==> config.mk <==
export PLATFORM = ihp-sg13g2
export DESIGN_NAME = alu_ctrl_fsm
export DESIGN_NICKNAME = d
export VERILOG_FILES = /design/src/rtl/alu_ctrl_fsm.sv
export SDC_FILE = /design/constraint.sdc
export NUM_CORES = 1
export LEC_CHECK = 0
export ABC_AREA = 1
export BUFFER_PORTS_ARGS = -buffer_cell sg13g2_buf_2
export CORE_ASPECT_RATIO = 1.25
export CORE_MARGIN = 18
export CORE_UTILIZATION = 49
export CTS_BUF_LIST = sg13g2_buf_2 sg13g2_buf_4 sg13g2_buf_8
export DETAILED_ROUTE_END_ITERATION = 6
export PLACE_DENSITY = 0.84
export SLEW_MARGIN = 20
export SYNTH_ARGS = -nofsm -noshare
export SYNTH_HDL_FRONTEND = slang
export SYNTH_SLANG_ARGS = --single-unit
export TNS_END_PERCENT = 20
==> constraint.sdc <==
create_clock -name clk -period 2.2 [get_ports clk]
set_clock_uncertainty 0.2 [all_clocks]
set_input_delay 0.44 -clock clk [delete_from_list [all_inputs] [get_ports clk]]
set_output_delay 0.44 -clock clk [all_outputs]
set_load 0.02 [all_outputs]
==> src/rtl/alu_ctrl_fsm.sv <==
// Multicycle control sequencer driving the ALU's alu_control/z_flag interface.
// Accepts one MIPS instruction per instr_valid/instr_ready handshake and walks it
// through FETCH -> DECODE -> EXEC -> (MEM) -> WB, raising datapath strobes.
//
// Ports:
//   clk, rst           clock (rising edge), asynchronous active-high reset
//   instr_valid/ready  instruction handshake (ready only in FETCH)
//   instr              32-bit MIPS instruction
//   z_flag             ALU zero flag for the current alu_control
//   mem_ready          data memory completes the access this cycle
//   alu_control        5-bit ALU operation, stable from DECODE through WB
//   alu_src_imm        reg2 operand is the extended immediate
//   shamt_sel          reg1 operand is instr[10:6]
//   reg_dst_rd         write register is rd (else rt)
//   reg_write          register file write strobe
//   hilo_write         HI/LO write strobe
//   mem_read/mem_write load/store request, held until mem_ready
//   mem_to_reg         writeback data comes from memory
//   pc_write           PC update strobe, once per instruction
//   branch_taken       PC takes the branch target (qualified by pc_write)
//   illegal            one-cycle pulse on an undecodable instruction
//   halt               SYSCALL reached; sticky until reset
module alu_ctrl_fsm #(
  parameter int unsigned MULDIV_CYCLES = 4,
  parameter int unsigned CNT_W         = 3
) (
  input  logic        clk,
  input  logic        rst,
  input  logic        instr_valid,
  output logic        instr_ready,
  input  logic [31:0] instr,
  input  logic        z_flag,
  input  logic        mem_ready,
  output logic [4:0]  alu_control,
  output logic        alu_src_imm,
  output logic        shamt_sel,
  output logic        reg_dst_rd,
  output logic        reg_write,
  output logic        hilo_write,
  output logic        mem_read,
  output logic        mem_write,
  output logic        mem_to_reg,
  output logic        pc_write,
  output logic        branch_taken,
  output logic        illegal,
  output logic        halt
);

  typedef enum logic [2:0] {StFetch, StDecode, StExec, StMem, StWb, StHalt} state_e;
  typedef enum logic [2:0] {KAlu, KLoad, KStore, KBranch, KMulDiv, KSys, KIll} kind_e;

  typedef struct packed {
    logic [4:0] code;
    kind_e      kind;
    logic       imm;
    logic       shamt;
    logic       rd;
  } dec_t;

  localparam logic [CNT_W-1:0] CntLast = CNT_W'(MULDIV_CYCLES - 1);

  function automatic dec_t decode(input logic [31:0] i);
    dec_t d;
    d.code  = 5'd0;
    d.kind  = KIll;
    d.imm   = 1'b0;
    d.shamt = 1'b0;
    d.rd    = 1'b0;
    case (i[31:26])
      6'h00: begin
        d.kind = KAlu;
        d.rd   = 1'b1;
        case (i[5:0])
          6'h26: d.code = 5'd0;
          6'h00: begin d.code = 5'd1;  d.shamt = 1'b1; end
          6'h04: d.code = 5'd2;
          6'h02: begin d.code = 5'd3;  d.shamt = 1'b1; end
          6'h22: d.code = 5'd4;
          6'h06: d.code = 5'd5;
          6'h2A: d.code = 5'd6;
          6'h0C: begin d.code = 5'd7;  d.kind = KSys; d.rd = 1'b0; end
          6'h23: d.code = 5'd8;
          6'h25: d.code = 5'd9;
          6'h27: d.code = 5'd10;
          6'h21: d.code = 5'd11;
          6'h18: begin d.code = 5'd12; d.kind = KMulDiv; end
          6'h1A: begin d.code = 5'd13; d.kind = KMulDiv; end
          6'h24: d.code = 5'd14;
          6'h20: d.code = 5'd15;
          6'h03: begin d.code = 5'd16; d.shamt = 1'b1; end
          default: begin d.kind = KIll; d.rd = 1'b0; end
        endcase
      end
      // REGIMM: only BGEZ (rt == 1) is supported
      6'h01: if (i[20:16] == 5'd1) begin d.code = 5'd21; d.kind = KBranch; end
      6'h04: begin d.code = 5'd17; d.kind = KBranch; end
      6'h05: begin d.code = 5'd18; d.kind = KBranch; end
      6'h06: begin d.code = 5'd19; d.kind = KBranch; end
      6'h07: begin d.code = 5'd20; d.kind = KBranch; end
      6'h0F: begin d.code = 5'd22; d.kind = KAlu;   d.imm = 1'b1; end
      6'h08: begin d.code = 5'd15; d.kind = KAlu;   d.imm = 1'b1; end
      6'h09: begin d.code = 5'd11; d.kind = KAlu;   d.imm = 1'b1; end
      6'h0A: begin d.code = 5'd6;  d.kind = KAlu;   d.imm = 1'b1; end
      6'h0C: begin d.code = 5'd14; d.kind = KAlu;   d.imm = 1'b1; end
      6'h0D: begin d.code = 5'd9;  d.kind = KAlu;   d.imm = 1'b1; end
      6'h0E: begin d.code = 5'd0;  d.kind = KAlu;   d.imm = 1'b1; end
      6'h23: begin d.code = 5'd15; d.kind = KLoad;  d.imm = 1'b1; end
      6'h2B: begin d.code = 5'd15; d.kind = KStore; d.imm = 1'b1; end
      default: ;
    endcase
    return d;
  endfunction

  function automatic kind_e kind_of(input logic [31:0] i);
    dec_t d;
    d = decode(i);
    return d.kind;
  endfunction

  state_e            state;
  logic [CNT_W-1:0]  cnt;
  logic [31:0]       instr_q;
  logic              pc_write_q;
  logic              br_q;
  dec_t              dec_in;
  kind_e             kind_cur;

  always_comb begin
    dec_in   = decode(instr);
    kind_cur = kind_of(instr_q);
  end

  // Store completion and branch direction are only known in the cycle itself,
  // so those two terms bypass the output registers.
  assign pc_write     = pc_write_q | (state == StMem && kind_cur == KStore && mem_ready);
  assign branch_taken = br_q & ~z_flag;

  always_ff @(posedge clk or posedge rst) begin
    if (rst) begin
      state       <= StFetch;
      cnt         <= '0;
      instr_q     <= '0;
      alu_control <= 5'd0;
      alu_src_imm <= 1'b0;
      shamt_sel   <= 1'b0;
      reg_dst_rd  <= 1'b0;
      instr_ready <= 1'b1;
      reg_write   <= 1'b0;
      hilo_write  <= 1'b0;
      mem_read    <= 1'b0;
      mem_write   <= 1'b0;
      mem_to_reg  <= 1'b0;
      pc_write_q  <= 1'b0;
      br_q        <= 1'b0;
      illegal     <= 1'b0;
      halt        <= 1'b0;
    end else begin
      // Single-cycle strobes default low
      reg_write  <= 1'b0;
      hilo_write <= 1'b0;
      mem_to_reg <= 1'b0;
      pc_write_q <= 1'b0;
      br_q       <= 1'b0;
      illegal    <= 1'b0;
      case (state)
        StFetch: begin
          if (instr_valid && instr_ready) begin
            instr_q     <= instr;
            alu_control <= dec_in.code;
            alu_src_imm <= dec_in.imm;
            shamt_sel   <= dec_in.shamt;
            reg_dst_rd  <= dec_in.rd;
            instr_ready <= 1'b0;
            state       <= StDecode;
            if (dec_in.kind == KIll) begin
              illegal    <= 1'b1;
              pc_write_q <= 1'b1;
            end
          end
        end
        StDecode: begin
          case (kind_cur)
            KIll: begin
              state       <= StFetch;
              instr_ready <= 1'b1;
            end
            KSys: begin
              state <= StHalt;
              halt  <= 1'b1;
            end
            KBranch: begin
              state      <= StExec;
              pc_write_q <= 1'b1;
              br_q       <= 1'b1;
            end
            default: state <= StExec;
          endcase
        end
        StExec: begin
          case (kind_cur)
            KLoad: begin
              state    <= StMem;
              mem_read <= 1'b1;
            end
            KStore: begin
              state     <= StMem;
              mem_write <= 1'b1;
            end
            KBranch: begin
              state       <= StFetch;
              instr_ready <= 1'b1;
            end
            KMulDiv: begin
              if (cnt == CntLast) begin
                cnt        <= '0;
                state      <= StWb;
                hilo_write <= 1'b1;
                pc_write_q <= 1'b1;
              end else begin
                cnt <= cnt + 1'b1;
              end
            end
            default: begin
              state      <= StWb;
              reg_write  <= 1'b1;
              pc_write_q <= 1'b1;
            end
          endcase
        end
        StMem: begin
          if (mem_ready) begin
            mem_read  <= 1'b0;
            mem_write <= 1'b0;
            if (kind_cur == KLoad) begin
              state      <= StWb;
              reg_write  <= 1'b1;
              mem_to_reg <= 1'b1;
              pc_write_q <= 1'b1;
            end else begin
              state       <= StFetch;
              instr_ready <= 1'b1;
            end
          end
        end
        StWb: begin
          state       <= StFetch;
          instr_ready <= 1'b1;
        end
        StHalt: ;
        default: begin
          state       <= StFetch;
          instr_ready <= 1'b1;
        end
      endcase
    end
  end

endmodule

=== Yosys cells after proc, flatten, opt, wreduce, memory -nomap -nowiden ===
Index checks and enable logic that the tools add are counted.
W data, S select, Z words.

* Input bits: 37
* Logic and storage cells: 175
* Output and inout port bits: 18
* Flip-flop bits (word level): 56

* Add/subtract/negate cells: 1
* Muxes and demuxes: 45
* Eq/ne operators: 82
* Reduce and logical (&&, ||, !) cells: 26
* Bitwise logic cells: 4

{| class="wikitable"
|+ Operator list
! cell !! number
|-
| $eq A6 B6 Y1 const B || 22
|-
| $pmux W8 S15 || 1
|-
| $eq A6 B4 Y1 const B || 16
|-
| $pmux W5 S16 || 1
|-
| $eq A6 B3 Y1 const B || 12
|-
| $pmux W3 S15 || 1
|-
| $reduce_or A14 Y1 || 2
|-
| $pmux W3 S3 || 3
|-
| $eq A6 B2 Y1 const B || 4
|-
| $eq A6 B5 Y1 const B || 4
|-
| $logic_not A6 Y1 || 4
|-
| $mux W1 || 23
|-
| $mux W3 || 6
|-
| $reduce_or A16 Y1 || 1
|-
| $eq A3 B2 Y1 const B || 5
|-
| $eq A3 B3 Y1 const B || 5
|-
| $pmux W3 S5 || 1
|-
| $ne A2 B2 Y1 const B || 7
|-
| $eq A6 B1 Y1 const B || 2
|-
| $eq A5 B1 Y1 const B || 2
|-
| $reduce_or A9 Y1 || 1
|-
| $mux W8 || 1
|-
| $pmux W1 S2 || 4
|-
| $eq A3 B1 Y1 const B || 2
|-
| other kinds (19) || 28
|}

=== Depth between registers and ports, before layout ===
Gate-level depths: netlist of the first run.

* Word-level depth: 8
* Depth in mapped cells: 15
* Depth with buffers taken out: 15

=== Least setup slack after synthesis of the first run ===
No wires, ideal clock.

* Path type: in2reg
* Start point: input port instr[26]
* End point: register pc_write_q
* Required time: 1.874 ns
* Setup time: 0.126 ns
* Path buffers: 0
* Cell stages on the path: 10
* Data arrival time: 1.156 ns
* Path slack: 0.717 ns
* Path through: nand2_1 -> nor2_1 -> nand3_1 -> o21ai_1 -> nor2_1 -> nor2b_1 -> nand2_1 -> nand2_1 -> a21oi_1 -> nand3_1

* Word-level cells in the longest chain between the ends: 6
* Elaborated cells on any way between the ends: 20
* Classes of those cells: eq/ne: 15; mux: 4; reduce/logical: 1

{| class="wikitable"
|+ Ends and longest elaborated chain
! what !! line !! source
|-
| start, declared || 31 || <nowiki>input logic [31:0] instr,</nowiki>
|-
| $eq A6 B6 Y1, or another cell as far along || 69 || <nowiki>case (i[31:26])</nowiki>
|-
| $pmux W8 S15 (*) || 69 ||
|-
| $eq A3 B3 Y1 (*) || 175 || <nowiki>if (dec_in.kind == KIll) begin</nowiki>
|-
| $mux W1 (*) || 175 ||
|-
| $mux W1 (*) || 167 || <nowiki>if (instr_valid && instr_ready) begin</nowiki>
|-
| $pmux W1 S4 (*) || 165 || <nowiki>case (state)</nowiki>
|-
| end signal, assigned || 162 || <nowiki>pc_write_q <= 1'b0;</nowiki>
|-
| end signal, assigned || 177 || <nowiki>pc_write_q <= 1'b1;</nowiki>
|-
| end signal, assigned || 193 || <nowiki>pc_write_q <= 1'b1;</nowiki>
|-
| end, declared || 123 || <nowiki>logic pc_write_q;</nowiki>
|}

Every way passes the cells marked *; elsewhere a longest branch is shown, timed or not.
A chain may end at the register's enable or synchronous reset.

=== Worst setup path in the final report of the first run ===
* Start point: register state[0]
* End point: output port pc_write

* Word-level cells in the longest chain between the ends: 4

{| class="wikitable"
|+ Ends and longest elaborated chain
! what !! line !! source
|-
| start, declared || 120 || <nowiki>state_e state;</nowiki>
|-
| start signal, assigned || 140 || <nowiki>state <= StFetch;</nowiki>
|-
| start signal, assigned || 174 || <nowiki>state <= StDecode;</nowiki>
|-
| start signal, assigned || 184 || <nowiki>state <= StFetch;</nowiki>
|-
| $eq A3 B2 Y1 || 135 || <nowiki>assign pc_write = pc_write_q | (state == StMem && kind_cur == KStore && mem_ready);</nowiki>
|-
| $logic_and A1 B1 Y1 (2 in a row) || 135 ||
|-
| $or A1 B1 Y1 || 135 ||
|-
| end, declared || 43 || <nowiki>output logic pc_write,</nowiki>
|}

No other way between the ends.

==> impl_metrics.toml, run 1 <==
[run_status]
status = "completed"

[grt]
grt_pass1_wl_um = 13770
grt_max_degree = 9
grtUsageTotal = 0.06756
antenna_found_initial = 0
gr-total-overflow = 0
grt_pass1_vias = 2428

[clocking]
clockBufferDepth = 2
clkLatencyLatePin_ps = 240
cts_buffers = 9
clock_tree.root_cell = "buf_4"
cts_sinks = 41
htreeDepth = 3
clk_pin_slew_ps = 40
post-cts-setup-buffer-count = 0
postCtsHoldBufs = 0
cts_tree = "built"
post_cts_resized = 0

[critical_path]
crit_arrival_ps = 1100
startpoint_type = "register"
crit_family = "buffers and inverters"
cp_slowest_cell = "dfrbpq_1"
crit_buf_inv = 4
required_ps = 1560
worstSetupEndpointType = "output pin"
cp_cell_sequence = "inv_1, nor3_1, inv_1, nor2_1, inv_1, o21ai_1, buf_2"
crit_top_cell = "inv_1"
critPathKind = "register to output pin"
critPathMaxStageDelay_ps = 230
crit_fanout = 5

[worst_hold_path]
hold_path.class = "register to register"

[finish]
reg_top3 = "instr_q (17), alu_control (5)"
drive_gt1_frac = 0.1659
fin_util = 0.5699
fin_nets = 460
largest_reg_flops = 17
largest_register = "instr_q"
antenna_cells = 0
syn2layout_area_growth_pct = 12.68

[logic_synthesis]
synth.avg_cell_area_um2 = 12.78
netlist.area_leader.share = 0.4319
synthCells = 364
synth-seq-cells = 41
yosysUniqueCellTypes = 24
netlist.top_cell.by_area = "dfrbpq_1"
synthesis.nets = 401
synth_top_flop_cell = "dfrbpq_1"
yosys_warnings = 1
synth_area_leaders = "dfrbpq_1, nand2_1, nor2_1, o21ai_1, inv_1"
syn_area_um2 = 4650
ys_seq_area_frac = 0.4319

[routing]
drc = 0
first_pass_iters = 4
vias_per_cell = 5.841
dr_total_vias = 2500
drt-wirelength-per-cell_um = 19.81
drt_iter0_markers = 179
wirelength_um = 8480
drtAntennaViolNets = 0

[die]
initial_utilization = 0.5057
dieHeight_um = 144.9
nWellTaps = 0
die_x_um = 123.1
ioPinCount = 55
core_um2 = 9195
rows = 28
dieArea_um2 = 17840

[place]
dp_hpwl_um = 6934
routabilityCongestion = 0.5011
portBuffers = 39
pre_cts_slack_ps = 409.6

[sta]
finalSetupViolCount = 0
fin_crit_ps = 1739
maxSlewViolCount = 0
worst_pin_slew_ps = 264.9
fin_tns_setup_ps = 0
setup_slack_ps = 460.5
hold_slack_ps = 86.86
max_freq_mhz = 574.9
rsz0062_at_grt = "no"
relSlewSlack = 0.8943
hold_violations = 0
drv_fanout = 0
fin_crit_sh = 0.7907

[flow_run]
cap_violations = 0

[power_and_ir_drop]
power.total_w = 0.002669
p_leak_nw = 272.2
powerDensity_nw_per_um2 = 509.4
vdd_ir_drop_max_mv = 3.237
## synthesized netlist by cell type, types with 3 or more instances
master / number
a22oi_1: 3
nand2_2: 7
a21oi_1: 10
nand2_1: 67
inv_1: 49
o21ai_1: 34
nand2b_1: 11
nor2_2: 7
dfrbpq_1: 41
nand4_1: 3
nor2_1: 54
buf_1: 4
nor4_1: 3
nor3_2: 3
inv_2: 5
mux2_1: 4
nand3b_1: 3
nor3_1: 15
nor2b_1: 11
nand3_1: 26
## cell families after synthesis
logic type,synth area share
XOR/XNOR,0.006243
AO/OA/AOI/OAI,0.09284
multiplexers,0.01561
buffers and inverters,0.07140
flip-flops,0.4319
AND/OR/NAND/NOR,0.3820
## layout by cell type (no fill, tap or decap), types with 4 or more instances in the layout
cell type	n
buf_1	12
nand2_1	67
buf_4	9
nor2_2	7
mux2_1	4
dfrbpq_1	41
nor2b_1	11
buf_2	40
nand3_1	26
nand2_2	7
a21oi_1	10
nand2b_1	11
nor3_1	15
inv_1	56
inv_2	5
o21ai_1	34
nor2_1	54
## layout make-up
class                   count  area [um^2]
inverters                  54        303.0
repair buffers             52        450.0
clock buffers               9        130.6
flip-flops and latches     41         2009
clock inverters             7        38.10
multi-input cells         265         2310
fillers                   512         3955
## power by group
group | switching, W | internal [W] | total [W]
Clock | 0.000176 | 0.000160 | 0.000336
Sequential | 0.000126 | 0.00140 | 0.00153
Combinational | 0.000481 | 0.000323 | 0.000804
## metrics by stage
stage | instance area (um^2) | instances
6_report | 5240 | 428
4_1_cts | 5240 | 428
3_3_place_gp | 5071 | 412
5_1_grt | 5240 | 428
2_1_floorplan | 4650 | 364
3_5_place_dp | 5071 | 412
## worst register-to-register path, stage delays in order (launching register included)
cell and delay, ps:
dfrbpq_1 220, nor3_1 160, nand2_1 190, buf_1 170
buf_1 150, buf_1 170, mux2_1 160
## metal layers
metal	vias to the layer above	global-route usage	wire length [um]
Metal5	-	0	0
Metal4	0	0	352
Metal2	1104	0.1914	4884
Metal3	76	0.09176	3243
Metal1	1320	-	-
## worst paths after layout
kind,start,end,slack (ps),depth (start not counted)
setup reg to reg,state[2]$_DFFE_PP0P_,instr_q[19]$_DFFE_PP0P_,680,6
min in group asynchronous,rst,instr_q[20]$_DFFE_PP0P_,360,2
setup / recovery,state[0]$_DFFE_PP0P_,pc_write,460,7
hold / removal,halt$_DFFE_PP0P_,halt$_DFFE_PP0P_,90,1
hold reg to reg,halt$_DFFE_PP0P_,halt$_DFFE_PP0P_,90,1
max in group asynchronous,rst,cnt[2]$_DFFE_PP0P_,980,4
(Power assumes the default switching activity.)
==> inputs of run 2 (changes only) <==
PLACE_DENSITY = 0.87   (was 0.84)
clock period = 1.45 ns   (was 2.2 ns; I/O delays follow)
==> run 2 against run 1 <==
The run now ends with negative setup slack unresolved; highest routed layer unchanged; non-clock buffer count rose by 82; combinational power up 74%; utilization rose by 8.0 points; register-to-register slack got worse by 690 ps; routed wire length up 14%; die area is the same; critical path depth is 2 lower; via count increased by 11%; setup slack got worse by 480 ps; final area increased by 14%; largest power group unchanged; critical path type unchanged; worst hold slack worse by 26 ps.
==> impl_metrics.toml, run 2 (synthesis results as in run 1) <==
[routing]
wirelength_um = 9664
vias_per_cell = 5.425
drc = 0
dr_total_vias = 2767
drt-wirelength-per-cell_um = 18.95
drtAntennaViolNets = 0
drt_iter0_markers = 221
first_pass_iters = 4

[run_status]
violations = "negative setup slack"
status = "finished, violations left"

[die]
rows = 28
core_um2 = 9195
dieHeight_um = 144.9
die_x_um = 123.1
ioPinCount = 55
initial_utilization = 0.5057
nWellTaps = 0
dieArea_um2 = 17840

[clocking]
clk_pin_slew_ps = 40
htreeDepth = 3
postCtsHoldBufs = 0
clkLatencyLatePin_ps = 230
clockBufferDepth = 2
cts_sinks = 41
clock_tree.root_cell = "buf_4"
cts_buffers = 9
cts_tree = "built"

[critical_path]
critPathKind = "register to output pin"
required_ps = 960
startpoint_type = "register"
reg2reg_slack_ps = -10
crit_fanout = 2
crit_arrival_ps = 980
worstSetupEndpointType = "output pin"

[grt]
grt_max_degree = 9
gr-total-overflow = 0
antenna_found_initial = 0
grt_pass1_wl_um = 15330
grt_pass1_vias = 2601
grtUsageTotal = 0.07524

[place]
routabilityCongestion = 0.4992
dp_hpwl_um = 7709
dp.cells = 480
portBuffers = 39

[sta]
setup_slack_ps = -21.79
fin_crit_ps = 1472
drv_fanout = 0
relSlewSlack = 0.9101
finalSetupViolCount = 5
rsz0062_at_grt = "yes"
maxSlewViolCount = 0
worst_pin_slew_ps = 225.4
hold_violations = 0
fin_crit_sh = 1.015
max_freq_mhz = 679.4
fin_tns_setup_ps = -54.90

[power_and_ir_drop]
powerDensity_nw_per_um2 = 711.6
p_leak_nw = 235.9
vdd_ir_drop_max_mv = 6.194

[finish]
final_cells = 510
largest_reg_flops = 17
fin_util = 0.6498
reg_top3 = "instr_q (17), alu_control (5)"
largest_register = "instr_q"
mostFrequentLayoutCell = "buf_1"
final_cell_mix = "buf_1, nand2_1, inv_1, nor2_1, buf_2"
fin_nets = 542
drive_gt1_frac = 0.2078
syn2layout_area_growth_pct = 28.48
antenna_cells = 0

[worst_hold_path]
hold_path.class = "primary input to register"

[flow_run]
cap_violations = 0
-- run 2: through the flow --
stage	total power [W]	instance area, um^2	hold WS [ps]	worst slack (ps)
after floorplan	0.003187	4650	60.29	37.85
after global placement	0.003549	5614	72.66	-70.69
after detailed placement	0.003629	5614	77.50	-116.6
after CTS	0.004192	5873	39.94	-11.45
after global routing	0.004533	5975	30.25	-115.5
final	0.004252	5975	60.96	-21.79
-- run 2: layout make-up --
class                   count  area, um^2
fillers                   472        3221
multi-input cells         265        2371
flip-flops and latches     41        2023
repair buffers            134        1101
inverters                  54       310.3
clock buffers               9       130.6
clock inverters             7       38.10
-- run 2: routing by layer --
metal	global-route usage	wire, um	vias to the layer above
Metal1	-	-	1480
Metal4	0.002861	749	0
Metal5	0	0	-
Metal2	0.2192	5610	1175
Metal3	0.09548	3305	112
-- run 2: final timing paths --
| path | cells past startpoint | startpoint | endpoint |
|---|---|---|---|
| worst max register to register | 13 | instr_q[31]$_DFFE_PP0P_ | state[0]$_DFFE_PP0P_ |
| worst min register to register | 2 | cnt[2]$_DFFE_PP0P_ | cnt[2]$_DFFE_PP0P_ |
| worst max-delay path | 5 | instr_q[31]$_DFFE_PP0P_ | pc_write |
| max in group asynchronous | 3 | rst | alu_control[3]$_DFFE_PP0P_ |
| worst min-delay path | 3 | instr[17] | instr_q[17]$_DFFE_PP0P_ |
| min in group asynchronous | 2 | rst | instr_q[18]$_DFFE_PP0P_ |
-- run 2: timing repair --
item                                    in CTS  in global routing
resized for setup                           13                 16
endpoints found under the setup margin       4                 28
cloned                                       0                  0
pin swaps                                    9                  7
setup buffers                                8                  6
-- run 2: report_power, final --
group	total, W	switching [W]	internal (W)
combinational	0.00140	0.000816	0.000587
clock	0.000507	0.000265	0.000242
sequential	0.00234	0.000194	0.00215
-- run 2: worst max-delay path: stages (launching register included) --
cell and delay (ps):
dfrbpq_2 210, inv_2 40, nor3_2 130, nand3_1 140
o21ai_1 110, buf_2 120
==> inputs of run 3 (changes only) <==
ABC_AREA = not set   (was 1)
==> run 3 against run 2 <==
The flow still finishes with violations (negative setup slack); global-route usage is 0.57 points higher; register-to-register slack got worse by 140 ps; cell count fell by 5.1%; area after synthesis barely moved; critical path type unchanged.
==> impl_metrics.toml, run 3 <==
[routing]
drt-wirelength-per-cell_um = 21.61
drt_iter0_markers = 240
wirelength_um = 10460
drc = 0
drtAntennaViolNets = 0
dr_total_vias = 2895
first_pass_iters = 4
vias_per_cell = 5.981

[grt]
grtUsageTotal = 0.08090
gr-total-overflow = 0
grt_max_degree = 9
grt_pass1_vias = 2786
antenna_found_initial = 0
grt_pass1_wl_um = 16750

[die]
initial_utilization = 0.5081
die_x_um = 123.1
dieArea_um2 = 17830
rows = 28
core_um2 = 9145
dieHeight_um = 144.9
nWellTaps = 0
ioPinCount = 55

[power_and_ir_drop]
switching_share = 0.2999
pwr-share-comb = 0.371
power.total_w = 0.004505
vdd_ir_drop_max_mv = 5.163
powerDensity_nw_per_um2 = 745.8
p_leak_nw = 227.0
p_clk_frac = 0.114
p_seq_frac = 0.515
internal_power_w = 0.003153
p_sw_w = 0.001351

[sta]
rsz0062_at_grt = "yes"
setup_slack_ps = -154.0
fin_tns_setup_ps = -845.6
worst_pin_slew_ps = 247.5
max_freq_mhz = 623.4
hold_violations = 0
fin_crit_sh = 1.106
relSlewSlack = 0.9013
finalSetupViolCount = 11
maxSlewViolCount = 0
drv_fanout = 0
fin_crit_ps = 1604

[worst_hold_path]
hold_path.class = "primary input to register"
hold_start = "instr[16]"

[clocking]
htreeDepth = 3
clkLatencyLatePin_ps = 230
clock_tree.root_cell = "buf_4"
cts_tree = "built"
clockBufferDepth = 2
clk_pin_slew_ps = 50
cts_buffers = 9
cts_sinks = 41

[logic_synthesis]
synth-seq-cells = 41
syn_area_um2 = 4647
synthCells = 328
netlist.top_cell.by_area = "dfrbpq_1"
synth_area_leaders = "dfrbpq_1, o21ai_1, nand2_1, nor2_1, a21oi_1"
yosysUniqueCellTypes = 29
synthesis.nets = 365
synth.avg_cell_area_um2 = 14.17
netlist.area_leader.share = 0.4323
ys_seq_area_frac = 0.4323
yosys_warnings = 1
synth_top_flop_cell = "dfrbpq_1"
yosys-top-cells-count = "dfrbpq_1, o21ai_1, nand2_1"

[finish]
fin_util = 0.6605
mostFrequentLayoutCell = "buf_1"
n_fill_cell = 475
final_cell_mix = "buf_1, buf_2, o21ai_1, dfrbpq_1, nand2_1"
drive_gt1_frac = 0.1756
fin_nets = 516
largest_reg_flops = 17
largest_register = "instr_q"
antenna_cells = 0
syn2layout_area_growth_pct = 29.99
reg_top3 = "instr_q (17), alu_control (5)"

[critical_path]
crit_fanout = 3
r2r_start = "instr_q[28]$_DFFE_PP0P_"
critPathKind = "register to output pin"
worstSetupEndpointType = "output pin"
startpoint = "instr_q[27]$_DFFE_PP0P_"
required_ps = 960
crit_arrival_ps = 1110
startpoint_type = "register"

[run_status]
violations = "negative setup slack"
status = "finished, violations left"

[place]
portBuffers = 39
pre_cts_slack_ps = -128.7
routabilityCongestion = 0.5065
dp_hpwl_um = 8389

[flow_run]
cap_violations = 0
==> run 3: cell count changes after synthesis, sizes merged, moves of 7 or more <==
cell / before / now
or2: 0 / 7
nand2: 74 / 36
nand3: 26 / 13
o21ai: 34 / 41
mux2: 4 / 12
nand4: 3 / 10
a21oi: 10 / 23
buf: 4 / 14
nor2: 61 / 31
inv: 54 / 23
==> run 3: cells by family after synthesis <==
| family | Yosys count | synth area share |
|---|---|---|
| simple gates | 154 | 0.2913 |
| compound gates | 81 | 0.1710 |
| flops | 41 | 0.4323 |
| buf+inv | 37 | 0.04881 |
| mux | 12 | 0.04725 |
| xor+xnor | 3 | 0.009372 |
==> run 3: path summary, 6_finish.rpt <==
path                            slack (ps)                       to  cells after the start
worst max-delay path                  -150                 pc_write                      5
worst min-delay path                    70  instr_q[16]$_DFFE_PP0P_                      2
min in group asynchronous              230        illegal$_DFF_PP0_                      2
worst max register to register        -150     pc_write_q$_DFF_PP0_                      9
worst min register to register          80       cnt[2]$_DFFE_PP0P_                      1
max in group asynchronous              510     state[1]$_DFFE_PP0P_                      3
==> run 3: layer usage <==
metal / wire length, um / global-route usage / up-vias
Metal3: 3891 / 0.1076 / 141
Metal4: 881 / 0.005722 / 3
Metal5: 7 / 0 / -
Metal1: - / - / 1484
Metal2: 5680 / 0.2265 / 1267
==> run 3: final cells by class <==
type	instances	area [um^2]	area share
inverters	23	125.2	0.02073
clock inverters	7	38.10	0.006308
repair buffers	154	1241	0.2055
multi-input cells	250	2486	0.4115
clock buffers	9	130.6	0.02163
flip-flops and latches	41	2019	0.3343
==> run 3: power groups by stage <==
stage,clock [W],combinational (W),sequential [W]
3_3_place_gp,0,0.00149,0.00229
3_5_place_dp,0,0.00156,0.00232
2_1_floorplan,0,0.000868,0.00235
5_1_grt,0.000568,0.00184,0.00235
6_report,0.000514,0.00167,0.00232
4_1_cts,0.000523,0.00161,0.00231
==> run 3: critical path, stage by stage, from the launching register on <==
cell and delay, ps:
dfrbpq_1 230, nand2b_2 90, nor3_2 160, nand4_1 170, o21ai_1 120, buf_2 120
==> run 3: stage by stage <==
stage / std cells / hold WS (ps) / cell area [um^2]
global placement: 463 / 67.49 / 5755
global route: 484 / 52.11 / 6040
detailed placement: 463 / 69.05 / 5755
finish: 484 / 65.81 / 6040
CTS: 481 / 60.06 / 5971
floorplan: 328 / 57.34 / 4658
==> run 3: what timing repair did <==
item | CTS | global route
pin swaps | 6 | 9
endpoints found under the setup margin | 10 | 18
gates cloned | 0 | 0
hold buffers | 0 | 0
gates resized for setup | 7 | 10
setup buffers | 2 | 3
